$ cat config.mk
export PLATFORM = ihp-sg13g2
export DESIGN_NAME = relu_stream_ctrl
export DESIGN_NICKNAME = d
export VERILOG_FILES = /design/src/rtl/cnn_pkg.sv /design/src/rtl/relu_skid_fifo.sv /design/src/rtl/relu_stream_ctrl.sv
export SDC_FILE = /design/constraint.sdc
export NUM_CORES = 1
export LEC_CHECK = 0
export BUFFER_PORTS_ARGS = -buffer_cell sg13g2_buf_2
export CAP_MARGIN = 15
export CORE_ASPECT_RATIO = 1.1
export CORE_UTILIZATION = 58
export CTS_BUF_LIST = sg13g2_buf_4
export CTS_CLUSTER_SIZE = 7
export DETAILED_ROUTE_END_ITERATION = 16
export GPL_ROUTABILITY_DRIVEN = 0
export PLACE_DENSITY = 0.83
export SYNTH_ARGS = -nofsm -noshare
export SYNTH_HDL_FRONTEND = slang
export SYNTH_SLANG_ARGS = --single-unit
$ cat constraint.sdc
create_clock -name clk -period 1.8 [get_ports clk]
set_clock_uncertainty 0.2 [all_clocks]
set_input_delay 0.09 -clock clk [delete_from_list [all_inputs] [get_ports clk]]
set_output_delay 0.09 -clock clk [all_outputs]
set_load 0.1 [all_outputs]
$ cat src/rtl/cnn_pkg.sv
// Shared definitions for the CNN pipeline stages: default widths and the
// sequencer state encoding.
package cnn_pkg;

  localparam int DATA_W_DEF = 16;
  localparam int ADDR_W_DEF = 12;

  typedef enum logic [1:0] {
    IDLE,
    RUN,
    FLUSH,
    DONE
  } relu_state_e;

endpackage

$ cat src/rtl/relu_skid_fifo.sv
// Two-entry FIFO holding {last, data} result beats between the buffer read
// return and the downstream valid/ready port.
module relu_skid_fifo
  import cnn_pkg::*;
#(
  parameter int WIDTH = DATA_W_DEF + 1
) (
  input  logic             clk,
  input  logic             rst_n,
  input  logic             push,
  input  logic [WIDTH-1:0] push_data,
  input  logic             pop,
  output logic [WIDTH-1:0] head,
  output logic [1:0]       occupancy,
  output logic             full,
  output logic             empty
);

  logic [WIDTH-1:0] mem [2];
  logic             wr_ptr;
  logic             rd_ptr;
  logic             do_push;
  logic             do_pop;

  // A push into a full FIFO is only taken when the same cycle pops.
  assign do_pop  = pop && !empty;
  assign do_push = push && (!full || do_pop);

  always_ff @(posedge clk) begin
    if (!rst_n) begin
      mem[0]    <= '0;
      mem[1]    <= '0;
      wr_ptr    <= 1'b0;
      rd_ptr    <= 1'b0;
      occupancy <= 2'd0;
    end else begin
      if (do_push) begin
        mem[wr_ptr] <= push_data;
        wr_ptr      <= ~wr_ptr;
      end
      if (do_pop) begin
        rd_ptr <= ~rd_ptr;
      end
      occupancy <= occupancy + {1'b0, do_push} - {1'b0, do_pop};
    end
  end

  assign head  = mem[rd_ptr];
  assign full  = (occupancy == 2'd2);
  assign empty = (occupancy == 2'd0);

endmodule

$ cat src/rtl/relu_stream_ctrl.sv
// ReLU stage sequencer: reads a frame from the conv result buffer, clamps or
// bypasses each pixel and streams it out with backpressure-safe read throttling.
module relu_stream_ctrl
  import cnn_pkg::*;
#(
  parameter int DATA_W = DATA_W_DEF,
  parameter int ADDR_W = ADDR_W_DEF
) (
  input  logic              clk,
  input  logic              rst_n,
  input  logic              start,
  input  logic [ADDR_W-1:0] num_pix,
  input  logic              relu_en,
  output logic              busy,
  output logic              done,
  output logic              rd_en,
  output logic [ADDR_W-1:0] rd_addr,
  input  logic [DATA_W-1:0] rd_data,
  output logic [DATA_W-1:0] out_data,
  output logic              out_valid,
  input  logic              out_ready,
  output logic              out_last,
  output logic [ADDR_W-1:0] neg_count
);

  relu_state_e       state;
  logic [ADDR_W-1:0] num_q;
  logic              relu_q;
  logic              inflight;
  logic              inflight_last;
  logic              last_issue;
  logic              pop;
  logic [DATA_W-1:0] pix;
  logic [DATA_W:0]   head;
  logic [1:0]        occupancy;
  logic              full;
  logic              empty;
  logic [2:0]        slots;

  assign out_valid = !empty;
  assign out_data  = head[DATA_W-1:0];
  assign out_last  = head[DATA_W];
  assign pop       = out_valid && out_ready;

  // Buffered plus in-flight pixels that remain after this cycle's pop; a new
  // read is only issued while that leaves room in the two FIFO entries.
  assign slots      = ({1'b0, occupancy} + {2'b00, inflight}) - {2'b00, pop};
  assign rd_en      = (state == RUN) && !(full && !pop) && (slots < 3'd2);
  assign last_issue = (rd_addr == num_q - ADDR_W'(1));

  assign pix = (relu_q && rd_data[DATA_W-1]) ? '0 : rd_data;

  relu_skid_fifo #(
    .WIDTH (DATA_W + 1)
  ) u_fifo (
    .clk       (clk),
    .rst_n     (rst_n),
    .push      (inflight),
    .push_data ({inflight_last, pix}),
    .pop       (pop),
    .head      (head),
    .occupancy (occupancy),
    .full      (full),
    .empty     (empty)
  );

  always_ff @(posedge clk) begin
    if (!rst_n) begin
      state         <= IDLE;
      busy          <= 1'b0;
      done          <= 1'b0;
      rd_addr       <= '0;
      num_q         <= '0;
      relu_q        <= 1'b0;
      inflight      <= 1'b0;
      inflight_last <= 1'b0;
      neg_count     <= '0;
    end else begin
      inflight      <= rd_en;
      inflight_last <= rd_en && last_issue;
      if (rd_en) begin
        rd_addr <= rd_addr + ADDR_W'(1);
      end
      // Negatives are counted on return regardless of the clamp setting.
      if (inflight && rd_data[DATA_W-1] && (neg_count != '1)) begin
        neg_count <= neg_count + ADDR_W'(1);
      end

      case (state)
        IDLE: begin
          if (start) begin
            num_q     <= num_pix;
            relu_q    <= relu_en;
            neg_count <= '0;
            rd_addr   <= '0;
            if (num_pix == '0) begin
              state <= DONE;
              done  <= 1'b1;
            end else begin
              state <= RUN;
              busy  <= 1'b1;
            end
          end
        end
        RUN: begin
          if (rd_en && last_issue) begin
            state <= FLUSH;
          end
        end
        FLUSH: begin
          if (pop && out_last) begin
            state <= DONE;
            busy  <= 1'b0;
            done  <= 1'b1;
          end
        end
        DONE: begin
          done  <= 1'b0;
          state <= IDLE;
        end
        default: state <= IDLE;
      endcase
    end
  end

endmodule
[Word level (Yosys, flattened, before mapping)]
Memories as Yosys holds them, arrays and structs flattened. A register that Yosys moved wholly into a read port is not among the register bits.
Cells that the tools add are included.
Storage, ports and cells
  register bits: 47
  memory bits (writable): 34
  input bits: 33
  output and inout bits: 45
  word-level logic and storage cells: 89
  memories kept: 1
Memory list
  u_fifo.mem: depth 2, width 17, rd ports 1, clocked after Yosys merged registers in 1, write ports 2, line relu_skid_fifo.sv:19  | logic [WIDTH-1:0] mem [2];
Cells by class
  add/sub/neg operators: 7
  $lt $le $gt $ge: 1
  equality and inequality tests: 11
  multiplexer cells: 29
  bitwise operators: 2
  reduce and logical (&&, ||, !) cells: 26
Operators with widths (number)
  $mux W12: 6
  $add A12 B1 Y12 const B: 2
  $mux W17: 1
  $reduce_or A17 Y1: 1
  $mux W16: 1
  $mux W1: 14
  $eq A12 B12 Y1: 1
  $logic_not A12 Y1: 1
  $ne A12 B12 Y1 const B: 1
  $sub A12 B1 Y12 const B: 1
  $logic_and A1 B1 Y1: 11
  $mux W2: 4
  $ne A2 B2 Y1 const B: 4
  $pmux W2 S4: 1
  $reduce_and A4 Y1: 2
  $eq A2 B2 Y1 const B: 3
  $logic_not A1 Y1: 4
  $logic_not A2 Y1: 2
  $add A2 B1 Y3: 1
  $lt A3 B2 Y1 const B: 1
  $pmux W1 S3: 1
  $reduce_and A3 Y1: 1
  $reduce_bool A3 Y1: 1
  $sub A3 B1 Y3: 1
  9 further kinds: 10

[Depth between registers and ports, before layout]
Gate-level depths: netlist (run 1).
  depth after elaboration: 11
  depth in mapped cells: 9
  mapped depth without buffers: 6

[By module]
A second synthesis (run 1) with hierarchy kept.
Unflattened totals
  cell total of the unflattened synthesis: 508
  area total of the unflattened synthesis: 8017.7 um^2
By module, submodules not included
  relu_stream_ctrl: times used 1, cells each 291, area each 4557.7 um^2, seq. area each 2106.5 um^2
  relu_skid_fifo: times used 1, cells each 217, area each 3460.1 um^2, seq. area each 1910.6 um^2

[Worst setup path after synthesis (run 1)]
Ideal clock, no wire load.
  path kind: flip-flop to flip-flop
  start point: reg rd_addr[0]
  end point: reg rd_addr[11]
  setup time: 124 ps
  arrival: 1367 ps
  required time: 1476 ps
  path slack: 109 ps
  stages on the path, launching flop included: 8
  buffers on the path: 1
  clock period less this slack: 1691 ps
  cell sequence: dfrbpq_1 -> buf_1 -> and2_1 -> nand4_1 -> nor4_2 -> nand3_1 -> xor2_1 -> nor2_1
On the way
  cells in the longest elaborated chain, start to end: 4
RTL lines
  start: declaration: line relu_stream_ctrl.sv:17  | output logic [ADDR_W-1:0] rd_addr,
  start signal: assignment: line relu_stream_ctrl.sv:82  | rd_addr <= rd_addr + ADDR_W'(1);
  $add A12 B1 Y12 (*): line relu_stream_ctrl.sv:82
  $mux W12 (*): line relu_stream_ctrl.sv:81  | if (rd_en) begin
  $mux W12: line relu_stream_ctrl.sv:91  | if (start) begin
  $mux W12 (*): line relu_stream_ctrl.sv:89  | case (state)
Every way passes the cells marked *; elsewhere a longest branch is shown, timed or not.
A chain may end at the register's enable or synchronous reset.

==> results of run 1 <==
==> sequential cells by signal, summed over array words and instances, names as in the netlist, named ones only <==
signal,flops
num_q,12
inflight,1
relu_q,1
u_fifo.mem,34
u_fifo.rd_ptr,1
u_fifo.occupancy,2
u_fifo.wr_ptr,1
inflight_last,1
state,2
rd_addr,12
done,1
neg_count,12
busy,1
==> per-layer routing <==
metal	vias up	global-route usage (%)	wire length (microns)
Metal4	0	0	536
Metal3	108	12.4	5780
Metal2	1704	27.2	8890
Metal1	2011	-	-
Metal5	-	0	0
==> final timing paths <==
| path | slack, ps | start | to | depth (start not counted) |
|---|---|---|---|---|
| max reg2reg | 70 | u_fifo.occupancy[0] | u_fifo.mem[1][8] | 8 |
| min reg2reg | 90 | u_fifo.mem[0][10] | u_fifo.mem[0][10] | 2 |
| min | 90 | u_fifo.mem[0][10] | u_fifo.mem[0][10] | 2 |
| max | 70 | u_fifo.occupancy[0] | u_fifo.mem[1][8] | 8 |
==> per-stage QoR <==
stage               cell area [sq um]  std cells  worst slack [ps]
floorplan                        8530        549               109
global placement                 9070        623               351
detailed placement               9070        623               304
CTS                              9940        688              30.8
global route                     9960        689              3.91
finish                           9960        689              66.0
==> power groups by stage <==
stage	Combinational [mW]	Sequential [mW]	Clock, mW
final	1.01	2.76	0.786
after global routing	1.09	2.77	0.888
after CTS	0.998	2.76	0.813
after detailed placement	0.952	2.79	0
after global placement	0.932	2.78	0
after floorplan	0.775	2.81	0
==> repair_timing <==
action | 4_1_cts | 5_1_grt
endpoints found under the setup margin | 0 | 2
hold buffers | 34 | 0
setup buffers | 0 | 1
hold endpoints to repair | 57 | 0
gates resized for setup | 0 | 2
==> area by class of cell <==
class	count	area, sq um	area share [%]
clock inverters	14	76.2	0.765
flip-flops and latches	82	4020	40.3
multi-input cells	341	3480	34.9
repair buffers	145	1500	15.1
inverters	8	43.5	0.437
clock buffers	17	247	2.48
tie cells	82	595	5.98
==> synth_stat cells, types with 9 or more instances <==
library cell / number
nand2_1: 61
xnor2_1: 13
nor2_1: 35
dfrbpq_1: 82
o21ai_1: 58
nor2b_1: 9
xor2_1: 21
buf_2: 13
nand3_1: 30
mux2_1: 19
a21oi_1: 26
nand4_1: 9
buf_1: 17
==> logic make-up (layout without fill, tap and decap cells) <==
logic type	count (synthesis)	after routing	share of synthesized area [%]
DFF	82	82	50.6
buffers and inverters	44	184	5.58
and+or+nand+nor	195	195	22.1
AOI/OAI and AO/OA	93	93	11.1
muxes	19	19	4.34
other	1	82	0.0914
xor gates and xnor gates	34	34	6.22
==> worst max-delay path, stage by stage (launching register included) <==
cell	delay, ps
dfrbpq_1	240
nand2b_1	120
o21ai_1	190
nor2_1	100
nand2_2	100
buf_2	130
nand3_1	100
o21ai_1	60
dlygate4sd3_1	390
==> results.toml, run 1 <==
[die]
core_sq_mm = 0.0134
fp.dieArea_sq_mm = 0.0231
boundaryPins = 78
rows = 32
tap_cells = 0
die_h_microns = 158
die_width_microns = 147
start_util_pct = 59.2

[logic_synthesis]
yosysUniqueCellTypes = 37
ys_top_cells_by_area = "dfrbpq_1 (51%), o21ai_1 (6.6%), nand2_1 (5.6%)"
yosys_most_used_dff = "dfrbpq_1"
synth_area_per_cell_sq_um = 17.0
yosys_register_bits = 82
synth_top_cell_by_area = "dfrbpq_1"
netlist_instances = 468
synth_area_sq_mm = 0.00794
yosysWarnings = 1
netlist.area_leader.share_pct = 50.6
yosysSeqAreaShare_pct = 50.6

[final_layout]
post-route-util_pct = 74.2
antennaDiodeCount = 0
drive_gt1_share_pct = 16.0
finalNetCount = 710
area_delta_synth_final_pct = 25.4
fill_cells = 600
layout_common_cells = "dfrbpq_1 (82), tiehi (82), buf_2 (78)"

[sta]
fmax_mhz = 577
slew_violations = 0
setup_viol = 0
relSlewSlack_pct = 85.0
fin_crit_ps = 1730
final.period_utilization_pct = 96.3
fin_tns_setup_ps = 0
drv_fanout = 1
rsz0062_at_grt = "no"
worstMarginPinSlew_ps = 376
final_hold_viol_count = 0
whs_ps = 90.0

[clock_tree]
clk_pin_slew_ps = 50
ctsHtreeMaxLevel = 4
cts_tree = "built"
cts.path.max_buffers = 2
insertion_delay_ps = 280
clock-root-buffer = "buf_4"
cts_sinks = 82
cts_made_buffers = 17

[power]
powerDensity_mw_per_mm2 = 457
seq_power_share_pct = 60.6
comb_power_share_pct = 22.2
power_mw = 4.55
switchingPower_mw = 1.18
cellLeakagePower_nw = 273
clock_power_share_pct = 17.3
peakVddDrop_mv = 5.24
internal-power_mw = 3.37
switching_share_pct = 25.9

[route]
drt_wl_total_microns = 15200
vias_per_cell = 5.55
ant_nets = 0
first_iter_violations = 178
first_pass_iters = 4
wl_per_cell_microns = 22.1
drc = 0
num_vias = 3823

[grt]
grt.total_usage_pct = 9.37
grt-ovfl-total = 0
antenna_found_initial = 0
grt_pass1_vias = 3877
grt_pass1_wl_microns = 24600
grt_max_degree = 17

[place]
hpwl_microns = 11300
io_buffers = 77

[status]
status = "complete, but fails checks"
violations = "max-fanout violations"

[worst_hold_path]
hold_class = "flip-flop to flip-flop"

[worst_setup_path]
worstSetupPathType = "flip-flop to flip-flop"
cp_max_fo = 8
cp-end-kind = "flip-flop"
crit_required_ps = 1770
arrival_ps = 1700
cp-start-kind = "flip-flop"

[flow_run]
cap_violations = 0
(Power assumes the default switching activity.)
==> run 2, diff against run 1 <==
--- a/config.mk
+++ b/config.mk
@@ -5,15 +5,18 @@
 export SDC_FILE = /design/constraint.sdc
 export NUM_CORES = 1
 export LEC_CHECK = 0
+export ABC_AREA = 1
 export BUFFER_PORTS_ARGS = -buffer_cell sg13g2_buf_2
 export CAP_MARGIN = 15
 export CORE_ASPECT_RATIO = 1.1
-export CORE_UTILIZATION = 58
+export CORE_UTILIZATION = 57
 export CTS_BUF_LIST = sg13g2_buf_4
 export CTS_CLUSTER_SIZE = 7
 export DETAILED_ROUTE_END_ITERATION = 16
 export GPL_ROUTABILITY_DRIVEN = 0
+export GPL_TIMING_DRIVEN = 0
 export PLACE_DENSITY = 0.83
+export SLEW_MARGIN = 30
 export SYNTH_ARGS = -nofsm -noshare
 export SYNTH_HDL_FRONTEND = slang
 export SYNTH_SLANG_ARGS = --single-unit
==> run 2 against run 1 <==
Net effect:
- the run ends with max-fanout violations, negative setup slack unresolved
- routed wire length is 20% higher
- non-clock buffer count increased by 61
- combinational power grew 42%
- cell area rose by 6.0%
- hold slack got worse by 1.7 ps
- register-to-register slack got worse by 180 ps
- via count is 19% higher
- critical path type unchanged
- core utilization up 8.4 points
==> results.toml, run 2 <==
[worst_setup_path]
path_buf_inv = 5
cp_slowest_cell = "dfrbpq_2"
reg2reg_depth = 16
crit_path_max_incr_delay_ps = 210
cp_top_family = "simple AND/OR/NAND/NOR gates"
crit_chain = "inv_4, nand3_1, buf_1, nand2_2, nand2_2, nand3_1, buf_2, nor3_2, nand3_1, nor3_2, nand3_1, buf_1, buf_2, nor2_2, nor2_2, nor3_2"
cp-end-kind = "flip-flop"
cp-start-kind = "flip-flop"
crit_top_cell = "nand3_1"
r2r-start = "u_fifo.occupancy[0]"
arrival_ps = 1880
regToRegSetupSlack_ps = -110
cp_max_fo = 2
crit_required_ps = 1760
r2r-end = "rd_addr[9]"
worstSetupPathType = "flip-flop to flip-flop"

[final_layout]
finalNetCount = 836
final_common_cell = "inv_1"
antennaDiodeCount = 0
largest_reg_flops = 34
layout_common_cells = "inv_1 (97), buf_2 (92), tiehi (82)"
largest_register = "u_fifo.mem"
area_delta_synth_final_pct = 39.9
post-route-util_pct = 82.6
multiInputGateArea_sq_mm = 0.00304
drive_gt1_share_pct = 21.0
final_cells = 815
ff_latch_area_sq_mm = 0.00404
fill_cells = 450

[logic_synthesis]
netlist_instances = 516
netlist.area_leader.share_pct = 53.3
synth_area_sq_mm = 0.00754
yosys_most_used_dff = "dfrbpq_1"
synthTopCellsByCount = "inv_1 (88), dfrbpq_1 (82), o21ai_1 (73)"
yosysSeqAreaShare_pct = 53.3
synth_top_cell_by_area = "dfrbpq_1"
yosysUniqueCellTypes = 28
synth_area_per_cell_sq_um = 14.6
ys_top_cells_by_area = "dfrbpq_1 (53%), o21ai_1 (8.8%), nand2_1 (6.7%)"
synth_most_common_cell = "inv_1"
yosys_register_bits = 82
yosysWarnings = 1

[clock_tree]
cts_sinks = 82
cts_tree = "built"
cts_made_buffers = 17
clk_pin_slew_ps = 50
ctsHtreeMaxLevel = 4
insertion_delay_ps = 290
cts.path.max_buffers = 2
clock-root-buffer = "buf_4"

[place]
place_inst = 692
io_buffers = 76
pre_cts_slack_ps = -279
hpwl_microns = 11900

[die]
die_width_microns = 145
tap_cells = 0
die_h_microns = 156
start_util_pct = 59.1
boundaryPins = 78
fp.dieArea_sq_mm = 0.0225
rows = 31
core_sq_mm = 0.0128

[sta]
rsz0062_at_grt = "yes"
worstMarginPinSlew_ps = 222
fin_crit_ps = 1910
final_hold_viol_count = 0
drv_fanout = 1
setup_viol = 5
finalWorstSetupSlack_ps = -114
fmax_mhz = 523
whs_ps = 88.3
relSlewSlack_pct = 91.1
final.period_utilization_pct = 106
slew_violations = 0

[worst_hold_path]
hold_class = "input pin to flip-flop"
hp-start = "out_ready"
hold_path_end = "u_fifo.occupancy[1]"
whs_path_depth = 7

[power]
cellLeakagePower_nw = 221
power_mw = 5.03
peakVddDrop_mv = 7.04
powerDensity_mw_per_mm2 = 477

[grt]
grt_pass1_wl_microns = 29300
grt_pass1_vias = 4574
grt-ovfl-total = 0
antenna_found_initial = 0
grt.total_usage_pct = 11.3
grt_max_degree = 17

[route]
first_pass_iters = 4
ant_nets = 0
drt_wl_total_microns = 18300
num_vias = 4560
vias_per_cell = 5.60
wl_metal2_microns = 10400
metal3_wirelength_microns = 6440
route.metal4.wl_microns = 1480
drc = 0
wl_per_cell_microns = 22.4
first_iter_violations = 404

[flow_run]
cap_violations = 0

[status]
status = "complete, but fails checks"
violations = "max-fanout violations, negative setup slack"
## run 2: cell type report
type / count / area share (%)
Buffer: 19 / 1.32
Tie cell: 82 / 5.64
Clock buffer: 17 / 2.34
Multi-Input combinational cell: 325 / 28.8
Sequential cell: 82 / 38.3
Timing Repair Buffer: 187 / 18.1
Clock inverter: 14 / 0.722
Inverter: 89 / 4.83
## run 2: worst max-delay path by stage
stage | start | to | slack, ps | depth (start not counted)
2_1_floorplan | neg_count[2] | neg_count[10] | 5 | 12
3_3_place_gp | u_fifo.occupancy[0] | rd_addr[11] | -180 | 13
3_5_place_dp | u_fifo.occupancy[0] | rd_addr[11] | -280 | 13
4_1_cts | u_fifo.occupancy[0] | rd_addr[11] | -40 | 13
5_1_grt | u_fifo.occupancy[0] | rd_addr[9] | -240 | 15
6_report | u_fifo.occupancy[0] | rd_addr[9] | -110 | 16
## run 2: worst reg2reg max path, delay by kind of cell, from the launching register on
kind                   cells  stage delay, ps
buffers and inverters      5             420
AND/OR/NAND/NOR           11             970
flip-flops                 1             210
## run 2: logic make-up (layout without fill, tap and decap cells)
kind of cell,after synthesis,after routing,share of synthesized area (%)
compound gates,99,99,12.0
xor+xnor,10,10,1.92
buf+inv,108,326,8.32
flops,82,82,53.3
mux,1,1,0.241
other cells,1,82,0.0962
simple gates,215,215,24.2
## run 2: power by group
| group | switching (mW) | internal (mW) |
|---|---|---|
| clock network | 0.434 | 0.368 |
| logic | 0.964 | 0.467 |
| registers | 0.0807 | 2.72 |
## run 2: stage by stage
step	setup TNS [ps]	area, sq um
floorplan	0	8150
global placement	-637	8840
detailed placement	-1090	8980
CTS	-51.1	10400
global route	-1410	10600
finish	-424	10600
## run 2: repair_timing
action,CTS,global route
gates resized for setup,11,52
endpoints found under the hold margin,53,0
endpoints found under the setup margin,8,52
hold buffers,39,0
cloned,0,0
setup buffers,58,14
pin swaps,15,17
## run 2: routing by layer
layer / vias up / share of wire [%] / GRT usage [%]
Metal1: 2237 / - / -
Metal2: 2075 / 57 / 32.6
Metal3: 246 / 35 / 14.0
Metal4: 2 / 8.1 / 1.65
Metal5: - / 0.016 / 0
==> run 3, diff against run 2 <==
--- a/config.mk
+++ b/config.mk
@@ -10,7 +10,7 @@
 export CAP_MARGIN = 15
 export CORE_ASPECT_RATIO = 1.1
 export CORE_UTILIZATION = 57
-export CTS_BUF_LIST = sg13g2_buf_4
+export CTS_BUF_LIST = sg13g2_buf_8
 export CTS_CLUSTER_SIZE = 7
 export DETAILED_ROUTE_END_ITERATION = 16
 export GPL_ROUTABILITY_DRIVEN = 0
==> run 3 against run 2 <==
Net effect:
- the run still ends with max-fanout violations, negative setup slack unresolved
- die area unchanged
- global-route usage decreased by 0.17 points
- setup slack got worse by 1.4 ps
- clock power increased by 51%
- via count decreased by 0.42%
- sequential power about the same
- clock-buffer cell count unchanged
- cell count decreased by 0.12%
- critical endpoint is now rd_addr[11]
==> results.toml, run 3 (synthesized netlist as in run 2, its figures left out) <==
[final_layout]
area_delta_synth_final_pct = 41.4
final_cells = 814
final_common_cell = "inv_1"
largest_reg_flops = 34
largest_register = "u_fifo.mem"
drive_gt1_share_pct = 20.8
finalNetCount = 835
post-route-util_pct = 83.5
antennaDiodeCount = 0
multiInputGateArea_sq_mm = 0.00304
ff_latch_area_sq_mm = 0.00404
fill_cells = 452
layout_common_cells = "inv_1 (98), buf_2 (91), tiehi (82)"
fin_area_sq_mm = 0.0107

[route]
ant_nets = 0
first_iter_violations = 401
first_pass_iters = 4
drt_wl_total_microns = 18300
wl_per_cell_microns = 22.5
num_vias = 4541
vias_per_cell = 5.58
drc = 0

[place]
place_inst = 692
placed_cell_area_sq_mm = 0.00898
io_buffers = 76
hpwl_microns = 11900
pre_cts_slack_ps = -279

[die]
rows = 31
tap_cells = 0
fp.dieArea_sq_mm = 0.0225
die_width_microns = 145
die_h_microns = 156
core_sq_mm = 0.0128
start_util_pct = 59.1
boundaryPins = 78

[grt]
grt.total_usage_pct = 11.2
grt_pass1_vias = 4494
antenna_found_initial = 0
grt_max_degree = 17
grt-ovfl-total = 0
grt_pass1_wl_microns = 28800

[sta]
fin_crit_ps = 1920
rsz0062_at_grt = "yes"
setup_viol = 6
fin_tns_setup_ps = -469
final_hold_viol_count = 0
worstMarginPinSlew_ps = 219
finalWorstSetupSlack_ps = -115
relSlewSlack_pct = 91.3
fmax_mhz = 522
final.period_utilization_pct = 106
whs_ps = 59.9
drv_fanout = 1
slew_violations = 0

[clock_tree]
insertion_delay_ps = 230
ctsHtreeMaxLevel = 4
clock-root-buffer = "buf_8"
cts_made_buffers = 17
cts.path.max_buffers = 2
clk_pin_slew_ps = 30
cts_sinks = 82
cts_tree = "built"

[worst_hold_path]
hold_class = "input pin to flip-flop"

[worst_setup_path]
arrival_ps = 1830
crit_path_max_incr_delay_ps = 190
crit_required_ps = 1710
crit_chain = "inv_4, nand3_1, nand2_2, nand3_1, buf_2, nor3_2, nand3_1, nor3_2, nand3_1, nor3_2, nand2_2, nand2b_2, nor2b_2"
crit_top_cell = "nand3_1"
cp-start-kind = "flip-flop"
cp_max_fo = 4
worstSetupPathType = "flip-flop to flip-flop"
cp_slowest_cell = "dfrbpq_2"
cp-end-kind = "flip-flop"

[power]
powerDensity_mw_per_mm2 = 512
cellLeakagePower_nw = 217
peakVddDrop_mv = 6.62
power_mw = 5.46

[flow_run]
cap_violations = 0

[status]
status = "complete, but fails checks"
violations = "max-fanout violations, negative setup slack"
run 3: cell count changes in the layout (fill, tap and decap cells not counted), moves of 2 or more:
| cell | previous run | this run |
|---|---|---|
| nor2_1 | 34 | 32 |
| buf_1 | 72 | 76 |
| buf_4 | 19 | 1 |
| dlygate4sd3_1 | 39 | 35 |
| buf_8 | 1 | 18 |
| nor2_2 | 7 | 9 |
run 3: timing repair:
| item | in CTS | in global routing |
|---|---|---|
| setup buffers | 57 | 19 |
| endpoints found under the hold margin | 50 | 0 |
| hold buffers | 36 | 0 |
| pin swaps | 15 | 24 |
| setup endpoints to repair | 8 | 50 |
| gates resized for setup | 6 | 53 |
run 3: routing by layer:
metal,vias to the layer above,GRT usage [%],wire length (microns)
Metal1,2236,-,-
Metal2,2045,32.3,10200
Metal3,258,14.3,6650
Metal4,2,0.710,1400
Metal5,-,0,5
run 3: power by group:
group          total [mW]  switching [mW]  internal (mW)
Sequential           2.82          0.0839           2.73
Combinational        1.43           0.972          0.462
Clock                1.21           0.502          0.711
run 3: final cells by class:
type	count	share of cell area [%]
inverters	89	4.77
clock buffers	17	3.76
multi-input cells	325	28.5
flip-flops and latches	82	37.9
tie cells	82	5.58
clock inverters	14	0.715
repair buffers	186	17.5
plain buffers	19	1.29
run 3: worst paths after layout:
| path | from | to | slack [ps] | cells past startpoint |
|---|---|---|---|---|
| min | start | num_q[6] | 60 | 5 |
| max reg2reg | u_fifo.occupancy[0] | rd_addr[11] | -120 | 13 |
| max | u_fifo.occupancy[0] | rd_addr[11] | -120 | 13 |
| min reg2reg | u_fifo.mem[1][5] | u_fifo.mem[1][5] | 100 | 2 |
run 3: critical path, delay by kind of cell (launching register included):
family	cells	cell delay, ps
simple gates	11	1260
flops	1	190
buf+inv	2	150
